[src/rtl/puf_challenge_sequencer.sv]
// -----------------------------------------------------------------------------
// puf_challenge_sequencer
//
// Drives repeated evaluations of one challenge on an arbiter PUF and
// majority-votes the sampled responses. Each evaluation clears the arbiter,
// launches the race edge, waits for the arbiter to settle, then samples the
// synchronized response. After VOTES evaluations the result is held until the
// consumer acknowledges it.
//
// State table:
//   state  | meaning
//   IDLE   | waiting for start; ch_out keeps its last value
//   CLEAR  | arbiter / feed-forward flops held in reset (puf_clr=1)
//   LAUNCH | race edge asserted (puf_launch 0->1), one cycle
//   SETTLE | race propagating; wait SETTLE_CYC cycles
//   SAMPLE | fold synchronized response into ones_count, one cycle
//   DONE   | result presented with resp_valid until resp_ack
//
// Ports:
//   clk_i          clock, rising edge
//   rst_n_i        asynchronous active-low reset
//   start_i        request an evaluation of challenge_i (accepted in IDLE)
//   challenge_i    challenge, latched on accept
//   resp_ack_i     consumer acknowledge, honoured only in DONE
//   puf_resp_i     asynchronous arbiter output
//   ch_out_o       PUF challenge bus
//   puf_launch_o   PUF race edge
//   puf_clr_o      active-high arbiter reset
//   busy_o         high whenever the sequencer is not in IDLE
//   resp_valid_o   result valid (DONE)
//   resp_bit_o     majority response bit
//   unstable_o     evaluations disagreed
//   ones_count_o   number of evaluations that sampled 1
// -----------------------------------------------------------------------------
module puf_challenge_sequencer #(
    parameter int CH_W       = 8,
    parameter int VOTES      = 7,   // odd, >= 1
    parameter int CLR_CYC    = 4,   // >= 1
    parameter int SETTLE_CYC = 16,  // >= 3
    localparam int CNT_W     = $clog2(VOTES + 1)
) (
    input  logic             clk_i,
    input  logic             rst_n_i,
    input  logic             start_i,
    input  logic [CH_W-1:0]  challenge_i,
    input  logic             resp_ack_i,
    input  logic             puf_resp_i,
    output logic [CH_W-1:0]  ch_out_o,
    output logic             puf_launch_o,
    output logic             puf_clr_o,
    output logic             busy_o,
    output logic             resp_valid_o,
    output logic             resp_bit_o,
    output logic             unstable_o,
    output logic [CNT_W-1:0] ones_count_o
);

    localparam int IDX_W   = (VOTES > 1) ? $clog2(VOTES) : 1;
    localparam int TMR_MAX = (CLR_CYC > SETTLE_CYC) ? CLR_CYC : SETTLE_CYC;
    localparam int TMR_W   = $clog2(TMR_MAX + 1);

    localparam logic [TMR_W-1:0] CLR_LOAD    = TMR_W'(CLR_CYC - 1);
    localparam logic [TMR_W-1:0] SETTLE_LOAD = TMR_W'(SETTLE_CYC - 1);
    localparam logic [IDX_W-1:0] LAST_VOTE   = IDX_W'(VOTES - 1);
    localparam logic [CNT_W-1:0] HALF_VOTES  = CNT_W'(VOTES / 2);
    localparam logic [CNT_W-1:0] ALL_VOTES   = CNT_W'(VOTES);

    typedef enum logic [2:0] {
        IDLE   = 3'd0,
        CLEAR  = 3'd1,
        LAUNCH = 3'd2,
        SETTLE = 3'd3,
        SAMPLE = 3'd4,
        DONE   = 3'd5
    } state_t;

    state_t            state_q, state_d;
    logic [1:0]        sync_q;
    logic [IDX_W-1:0]  vote_q, vote_d;
    logic [CNT_W-1:0]  ones_q, ones_d;
    logic [TMR_W-1:0]  tmr_q, tmr_d;
    logic [CH_W-1:0]   ch_q, ch_d;

    // Two-flop synchronizer for the arbiter output; sync_q[1] is the only
    // copy of the response that the control logic looks at.
    always_ff @(posedge clk_i or negedge rst_n_i) begin
        if (!rst_n_i) begin
            sync_q <= 2'b00;
        end else begin
            sync_q <= {sync_q[0], puf_resp_i};
        end
    end

    always_ff @(posedge clk_i or negedge rst_n_i) begin
        if (!rst_n_i) begin
            state_q <= IDLE;
            vote_q  <= '0;
            ones_q  <= '0;
            tmr_q   <= '0;
            ch_q    <= '0;
        end else begin
            state_q <= state_d;
            vote_q  <= vote_d;
            ones_q  <= ones_d;
            tmr_q   <= tmr_d;
            ch_q    <= ch_d;
        end
    end

    // Next-state logic. The phase timer is a down-counter loaded with
    // (length - 1) on entry to CLEAR/SETTLE, so the phase ends on the cycle
    // it reads zero.
    always_comb begin
        state_d = state_q;
        vote_d  = vote_q;
        ones_d  = ones_q;
        tmr_d   = tmr_q;
        ch_d    = ch_q;
        case (state_q)
            IDLE: begin
                if (start_i) begin
                    ch_d    = challenge_i;
                    vote_d  = '0;
                    ones_d  = '0;
                    tmr_d   = CLR_LOAD;
                    state_d = CLEAR;
                end
            end
            CLEAR: begin
                if (tmr_q == '0) begin
                    state_d = LAUNCH;
                end else begin
                    tmr_d = tmr_q - TMR_W'(1);
                end
            end
            LAUNCH: begin
                tmr_d   = SETTLE_LOAD;
                state_d = SETTLE;
            end
            SETTLE: begin
                if (tmr_q == '0) begin
                    state_d = SAMPLE;
                end else begin
                    tmr_d = tmr_q - TMR_W'(1);
                end
            end
            SAMPLE: begin
                // At most VOTES increments, and CNT_W holds VOTES, so no wrap.
                ones_d = ones_q + CNT_W'(sync_q[1]);
                if (vote_q == LAST_VOTE) begin
                    state_d = DONE;
                end else begin
                    vote_d  = vote_q + IDX_W'(1);
                    tmr_d   = CLR_LOAD;
                    state_d = CLEAR;
                end
            end
            DONE: begin
                // Any start arriving with the ack is dropped: we only leave
                // for IDLE here, and IDLE looks at start on the next cycle.
                if (resp_ack_i) begin
                    state_d = IDLE;
                end
            end
            default: begin
                state_d = IDLE;
            end
        endcase
    end

    // Outputs are decoded from the registered state so they all drop in the
    // same instant that the asynchronous reset clears state_q.
    always_comb begin
        puf_clr_o    = 1'b0;
        puf_launch_o = 1'b0;
        resp_valid_o = 1'b0;
        resp_bit_o   = 1'b0;
        unstable_o   = 1'b0;
        busy_o       = (state_q != IDLE);
        case (state_q)
            CLEAR: begin
                puf_clr_o = 1'b1;
            end
            LAUNCH, SETTLE, SAMPLE: begin
                puf_launch_o = 1'b1;
            end
            DONE: begin
                resp_valid_o = 1'b1;
                resp_bit_o   = (ones_q > HALF_VOTES);
                unstable_o   = (ones_q != '0) && (ones_q != ALL_VOTES);
            end
            default: begin
            end
        endcase
    end

    assign ch_out_o     = ch_q;
    assign ones_count_o = ones_q;

endmodule

[config.mk]
export PLATFORM = ihp-sg13g2
export DESIGN_NAME = puf_challenge_sequencer
export DESIGN_NICKNAME = d
export VERILOG_FILES = /design/src/rtl/puf_challenge_sequencer.sv
export SDC_FILE = /design/constraint.sdc
export NUM_CORES = 1
export LEC_CHECK = 0
export ABC_AREA = 1
export BUFFER_PORTS_ARGS = -buffer_cell sg13g2_buf_2
export CAP_MARGIN = 25
export CORE_MARGIN = 20
export CORE_UTILIZATION = 54
export CTS_CLUSTER_DIAMETER = 100
export DETAILED_ROUTE_END_ITERATION = 12
export GPL_ROUTABILITY_DRIVEN = 1
export GPL_TIMING_DRIVEN = 1
export PLACE_DENSITY = 0.82
export SYNTH_ARGS = -nofsm -noshare
export SYNTH_HDL_FRONTEND = slang
export SYNTH_SLANG_ARGS = --single-unit
[constraint.sdc]
create_clock -name clk_i -period 1 [get_ports clk_i]
set_input_delay 0.1 -clock clk_i [delete_from_list [all_inputs] [get_ports clk_i]]
set_output_delay 0.1 -clock clk_i [all_outputs]
set_load 0.02 [all_outputs]
# After elaboration in Yosys (flattened, before gate mapping)
# Index checks and enable logic that the tools add are counted.
# Widths: inputs -> output; s select.
# op_classes
n_addsub	3
multipliers	0
div_mod_pow	0
n_lt_le_gt_ge	1
eq_ne	13
shift	0
mux	19
bitwise	0
n_reduce_logical	14
# op_table
cell	count
$mux 3	7
$pmux 5 s4	1
$pmux 3 s6	1
$mux 5	3
$ne 2x2->1 const B	6
$pmux 3 s2	2
$eq 3x3->1 const B	3
$reduce_and 4->1	2
$eq 3x2->1 const B	2
$reduce_bool 3->1	2
$logic_not 5->1	1
$mux 1	5
$sub 5x1->5 const B	1
$reduce_and 2->1	2
$reduce_bool 4->1	1
$add 3x1->3	1
$add 3x1->3 const B	1
$eq 3x1->1 const B	1
$gt 3x2->1 const B	1
$logic_not 3->1	1
$ne 3x3->1 const B	1
$reduce_and 3->1	1
$reduce_or 3->1	1
$reduce_bool 2->1	1
other kinds (2)	2
# word_totals
ff_bits	24
latchBits	0
ramBits	0
romBits	0
input_bits	13
output_inout_bits	17
wordCells	56
n_memories	0

# Logic depth before layout (Yosys ltp)
# Gate-level depths: netlist (run 1).
# logic_depth
ltp_word	4
mapped_depth	8

# Worst setup path before layout (run 1)
# OpenSTA, ideal clock, no wires.
# synth_path
path_kind	register to register
startpoint	register state_q[1]
endpoint	register state_q[0]
setup_time_ns	0.118
arrival_ns	0.745
path_slack_ns	0.137
path_stages_with_launch	8
n_path_buf	1
period_less_slack_ns	0.863
path_cell_list	dfrbpq_1 -> buf_16 -> nor2_2 -> nand3_1 -> nor2b_2 -> nand2_2 -> nor2_2 -> nor2b_2
# synth_via
elab_chain_len	3
elab_cells_between_ends	12
# synth_rtl
element	line_no	text
start, declared	77	state_t state_q, state_d;
start signal, assigned	102	state_q <= state_d;
$eq 3x2->1 (tied with other cells)	119	case (state_q)
$ne 2x2->1 (no line)	-	
$reduce_and 4->1 (no line)	-	
# Parallel ways exist; a longest one is shown, timed or not.
# A chain may end at the register's enable or synchronous reset.

# Worst setup path after layout (run 1)
# layout_path
startpoint	register state_q[1]
endpoint	register ch_q[3], in the netlist ch_out_o[3]
# layout_via
elab_chain_len	2
# layout_rtl
element	line_no	text
$logic_not 3->1	119	
$reduce_and 2->1 (no line)	-	
end signal, assigned	106	ch_q <= ch_d;
end, declared	82	logic [CH_W-1:0] ch_q, ch_d;
# Every way passes these cells.

==> results of run 1 <==
==> state kept, by name (all words and copies together), names as in the netlist <==
signal and flops:
vote_q 3, ones_count_o 3, state_q 3, sync_q 2
tmr_q 5, ch_out_o 8
==> worst paths after layout <==
check	startpoint	end	slack, ns	depth (start not counted)
worst max-delay path	state_q[1]	ch_out_o[3]	-0.02	6
worst min-delay path	challenge_i[0]	ch_out_o[0]	0.08	2
worst max register to register	state_q[1]	ch_out_o[3]	-0.02	6
worst min register to register	sync_q[0]	sync_q[1]	0.20	0
max in group asynchronous	rst_n_i	tmr_q[2]	0.57	2
min in group asynchronous	rst_n_i	vote_q[0]	0.12	1
==> synthesized netlist by cell type <==
cell type / count
nor2_1: 16
nor3_1: 5
a21oi_1: 9
inv_1: 16
dfrbpq_1: 24
nand4_1: 1
nand2_1: 25
buf_16: 1
inv_2: 1
nand3_1: 11
nand2b_1: 2
and3_1: 1
nor2b_2: 2
nor3_2: 1
nor2_2: 5
o21ai_1: 9
buf_8: 1
nand2_2: 4
buf_4: 1
mux2_1: 8
==> stage by stage <==
| stage | power (mW) | setup TNS, ns | instance area (µm²) | utilization |
|---|---|---|---|---|
| CTS | 3.66 | -0.00809 | 2720 | 0.694 |
| global placement | 3.19 | 0 | 2540 | 0.648 |
| finish | 3.86 | -0.0409 | 2870 | 0.732 |
| detailed placement | 3.27 | 0 | 2540 | 0.648 |
| global route | 4.07 | -1.28 | 2870 | 0.732 |
| floorplan | 2.90 | 0 | 2290 | - |
==> power breakdown <==
part	internal, mW	switching, mW	total (mW)
combinational	0.707	0.866	1.57
clock	0.100	0.191	0.291
sequential	1.82	0.178	1.99
total	2.62	1.23	3.86
==> critical path, cell delays in order (launching register included) <==
cell and delay (ns):
dfrbpq_2 0.22, buf_8 0.08, nor2_2 0.12, buf_1 0.10, nand3_1 0.10, buf_4 0.13, mux2_1 0.15
==> metal layers <==
layer   vias up  wire length [µm]
Metal3       38              1790
Metal2      512              2550
Metal1      595                 -
Metal4        0               240
Metal5        -                 0
==> final cells by class <==
type	instances	share of cell area
clock buffers	5	0.0158
flip-flops and latches	24	0.412
repair buffers	54	0.190
inverters	17	0.0373
multi-input cells	99	0.345
==> kinds of logic after synthesis <==
family / synth area share
compound gates: 0.0714
buf+inv: 0.0778
flops: 0.514
mux: 0.0635
simple gates: 0.273
==> repair_timing <==
item                       4_1_cts  5_1_grt
setup buffers                    8        6
gates resized for setup         13       20
hold buffers                     1        0
cloned                           0        0
hold endpoints to repair         1        0
setup endpoints to repair        9       24
pin swaps                        5       15
==> flow_summary.toml, run 1 <==
[global_routing]
grt.overflow.total = 0
grt_max_degree = 9
antenna_found_initial = 0
grt_use_total = 0.0562
global_route.usage.metal2 = 0.160
grt_busiest_layer = "Metal2"
use_metal3 = 0.0760
grt_pass1_wl_um = 6620
metal4_usage = 0
grt_pass1_vias = 1107

[place]
hpwlAfterDp_um = 3330
dp_cells = 179
finalWeightedCongestion = 0.518
port_buffers = 29
pre_cts_ws_ns = 0.0252

[run_status]
violations = "setup timing"
outcome = "finished with violations"

[job]
cap_violations = 0

[finish]
nNetsFinal = 214
final_cell_mix = "buf_2, dfrbpq_1, nand2_1"
layout-drive-gt1-share = 0.362
stdcell_count = 199
antenna_cells = 0
multiInputGateArea_um2 = 991
fillers = 169
seq_area_um2 = 1180
final_common_cell = "buf_2"
area_growth_pct = 25.5

[clock_tree]
insertion_delay_ns = 0.21
cts_num_sinks = 24
cts_buffers = 5
clk_pin_slew_worst_paths_ns = 0.07
cts_max_level = 2
clock-root-buffer = "buf_2"
cts_tree = "built"
clockBufferDepth = 2

[timing]
finalCriticalPeriod_ns = 1.02
fin_skew_ns = 0.0104
max_freq_mhz = 984
worst_slack_ns = -0.0162
hold_violations = 0
max_slew.worst_pin.slew_ns = 0.242
setup_viol = 7
finalMaxSlewViolations = 0
rsz0062_at_grt = "true"
finalHoldWorstSlack_ns = 0.0838
drv_fanout = 0
fin_crit_sh = 1.02
maxSlewHeadroom = 0.903

[synthesis]
synth-seq-area-share = 0.514
synth.top_cell.area_share = 0.514
synthDistinctLibCells = 20
synth_largest_area_cell = "dfrbpq_1"
syn_avg_cell_area_um2 = 16.0
ys_ff_latch = 24
synthTopCellsByArea = "dfrbpq_1, nand2_1, mux2_1, nor2_1, nand3_1"
synth_area_um2 = 2290
synth_cells = 143
synth_fp_nets = 156
ys_warn_count = 1

[routing]
routedWlPerCell_um = 23.0
drt_iter0_markers = 81
via_per_inst = 5.75
post-route-drc-count = 0
vias = 1145
drt-total-wl_um = 4590
drtAntennaViolNets = 0
first_pass_iters = 4

[die]
num_rows = 16
die_h_um = 105
initial_utilization = 0.583
die_x_um = 105
core_um2 = 3920
num_tap_cells = 0
die_area_um2 = 11000
ios = 30

[pwr]
vdd.ir_drop.worst_mv = 9.51
power.leakage_nw = 87.8
powerDensity_nw_per_um2 = 1350

[setup_path]
cp-end-kind = "flop"
crit_type = "flop to flop"
arrival_ns = 1.10
cp_max_fo = 8
critPathRequiredTime_ns = 1.08
worstSetupStartpointType = "flop"

[worst_hold_path]
hp-class = "input pin to flop"
Power figures use the tool's default switching activity.
==> inputs of run 2 (changes only) <==
- SETUP_SLACK_MARGIN: default -> 0.4
==> run 2 against run 1 <==
  * The run still ends with setup timing unresolved
  * Final cell count increased by 14%
  * Via count up 23%
  * Combinational power up 45%
  * Register-to-register slack got worse by 0.05 ns
  * First-iteration DRC count increased by 100%
  * Clock skew decreased by 0.0071 ns
==> flow_summary.toml, run 2 (synthesized netlist as in run 1, its figures left out) <==
[setup_path]
cp-end-kind = "flop"
cp_max_fo = 5
critPathRequiredTime_ns = 1.09
worstSetupStartpointType = "flop"
r2r_start = "state_q[1]"
critPathMaxStageDelay_ns = 0.23
crit_buf_inv = 3
rrSetupSlack_ns = -0.07
cp_top_family = "simple AND/OR/NAND/NOR gates"
r2r_end = "tmr_q[3]"
crit_type = "flop to flop"
arrival_ns = 1.16
r2r_cells = 10
path_cells = "buf_8, nor2_2, nand2_2, buf_8, nor2_2, nor2_2, nand2_2, buf_8, nand2_2, nand2_1"
cpMaxStageDelayCell = "dfrbpq_2"

[pwr]
comb_power_share = 0.486
power.leakage_nw = 76.2
switching_share = 0.319
p_sw_mw = 1.49
clkPwrFrac = 0.074
powerDensity_nw_per_um2 = 1390
power.total_mw = 4.68
vdd.ir_drop.worst_mv = 17.1
p_seq_frac = 0.440
power.internal_mw = 3.19

[routing]
routedWlPerCell_um = 27.0
drt_iter0_markers = 162
first_pass_iters = 4
drtAntennaViolNets = 0
drt-total-wl_um = 6100
vias = 1412
post-route-drc-count = 0
via_per_inst = 6.25

[die]
core_um2 = 3920
initial_utilization = 0.583
die_h_um = 105
die_area_um2 = 11000
ios = 30
num_rows = 16
die_x_um = 105
num_tap_cells = 0

[job]
cap_violations = 0

[finish]
final_area_um2 = 3370
layout-drive-gt1-share = 0.451
area_growth_pct = 47.5
fillers = 104
final_cell_mix = "buf_1, buf_2, buf_8"
final_common_cell = "buf_1"
nNetsFinal = 238
antenna_cells = 0
largest_reg_flops = 8

[place]
finalWeightedCongestion = 0.496
port_buffers = 29
placed_area_um2 = 2550
hpwlAfterDp_um = 3120

[timing]
max_slew.worst_pin.slew_ns = 0.288
rsz0062_at_grt = "true"
maxSlewHeadroom = 0.885
fin_skew_ns = 0.00335
fin_crit_sh = 1.07
finalCriticalPeriod_ns = 1.07
worst_slack_ns = -0.0661
drv_fanout = 0
hold_violations = 0
setup_viol = 24
finalMaxSlewViolations = 0
max_freq_mhz = 938

[clock_tree]
cts_tree = "built"
clock-root-buffer = "buf_2"
clk_pin_slew_worst_paths_ns = 0.08
insertion_delay_ns = 0.20
cts_buffers = 5
cts_num_sinks = 24
clockBufferDepth = 2
cts_max_level = 2

[worst_hold_path]
hp-class = "input pin to asynchronous set/reset pin"

[global_routing]
grt_use_total = 0.0647
antenna_found_initial = 0
grt_pass1_vias = 1258
grt.overflow.total = 0
grt_max_degree = 9
grt_pass1_wl_um = 7840

[run_status]
outcome = "finished with violations"
violations = "setup timing"
## run 2: changes by cell type in the layout (fill, tap and decap cells not counted), moves of 2 or more
cell / previous run / this run
nor2_1: 15 / 12
buf_1: 17 / 34
a21oi_1: 5 / 3
nand2_2: 9 / 13
nand2_1: 20 / 16
dfrbpq_1: 21 / 10
dfrbpq_2: 3 / 14
nor2_2: 6 / 9
a21oi_2: 4 / 6
buf_2: 35 / 28
buf_8: 5 / 21
## run 2: worst max path at each step
stage                           from     endpoint  slack [ns]  cells past startpoint
final                     state_q[1]     tmr_q[3]       -0.07                     10
after global routing      state_q[2]   resp_bit_o       -0.13                      6
after CTS                 state_q[2]   resp_bit_o       -0.01                      6
after detailed placement  state_q[2]  ch_out_o[3]        0.03                      4
after global placement    state_q[1]  ch_out_o[4]        0.09                      4
after floorplan           state_q[1]   state_q[0]        0.16                      7
## run 2: layout make-up
class,count,area [µm²],area share
Sequential cell,24,1200,0.356
Clock buffer,8,67.1,0.0199
Inverter,17,103,0.0307
Timing Repair Buffer,78,974,0.289
Multi-Input combinational cell,99,1030,0.304
## run 2: worst reg2reg max path, delay by kind of cell (launching register included)
kind | cells | stage delay [ns]
flip-flops | 1 | 0.23
AND/OR/NAND/NOR | 7 | 0.47
buffers and inverters | 3 | 0.26
## run 2: layer usage
layer   vias to the layer above  global-route usage  wire length (µm)
Metal1                      647                   -                 -
Metal5                        -                   0                 0
Metal2                      658               0.184              3140
Metal4                        0             0.00135               736
Metal3                      107              0.0874              2230
## run 2: timing repair
action                     CTS  global route
pin swaps                   10            16
gates resized for setup     40            26
hold endpoints to repair     1             0
setup endpoints to repair   39            39
hold buffers                 1             0
setup buffers               26            13
## run 2: metrics by stage
stage	hold WS, ns	std cells	TNS, ns	setup slack [ns]	utilization
finish	0.0747	226	-0.812	-0.0661	0.861
detailed placement	0.186	178	0	0.0334	0.650
floorplan	0.132	143	0	0.155	-
global route	0.0555	226	-2.16	-0.132	0.861
global placement	0.186	178	0	0.0943	0.650
CTS	0.0765	213	-0.0130	-0.0130	0.788
## run 2: power groups by stage
stage	Combinational, mW	Sequential, mW	Clock, mW
after global placement	1.22	2.00	0
after global routing	2.43	2.08	0.386
after detailed placement	1.25	2.02	0
final	2.27	2.06	0.347
after CTS	1.71	2.01	0.337
after floorplan	0.848	2.08	0
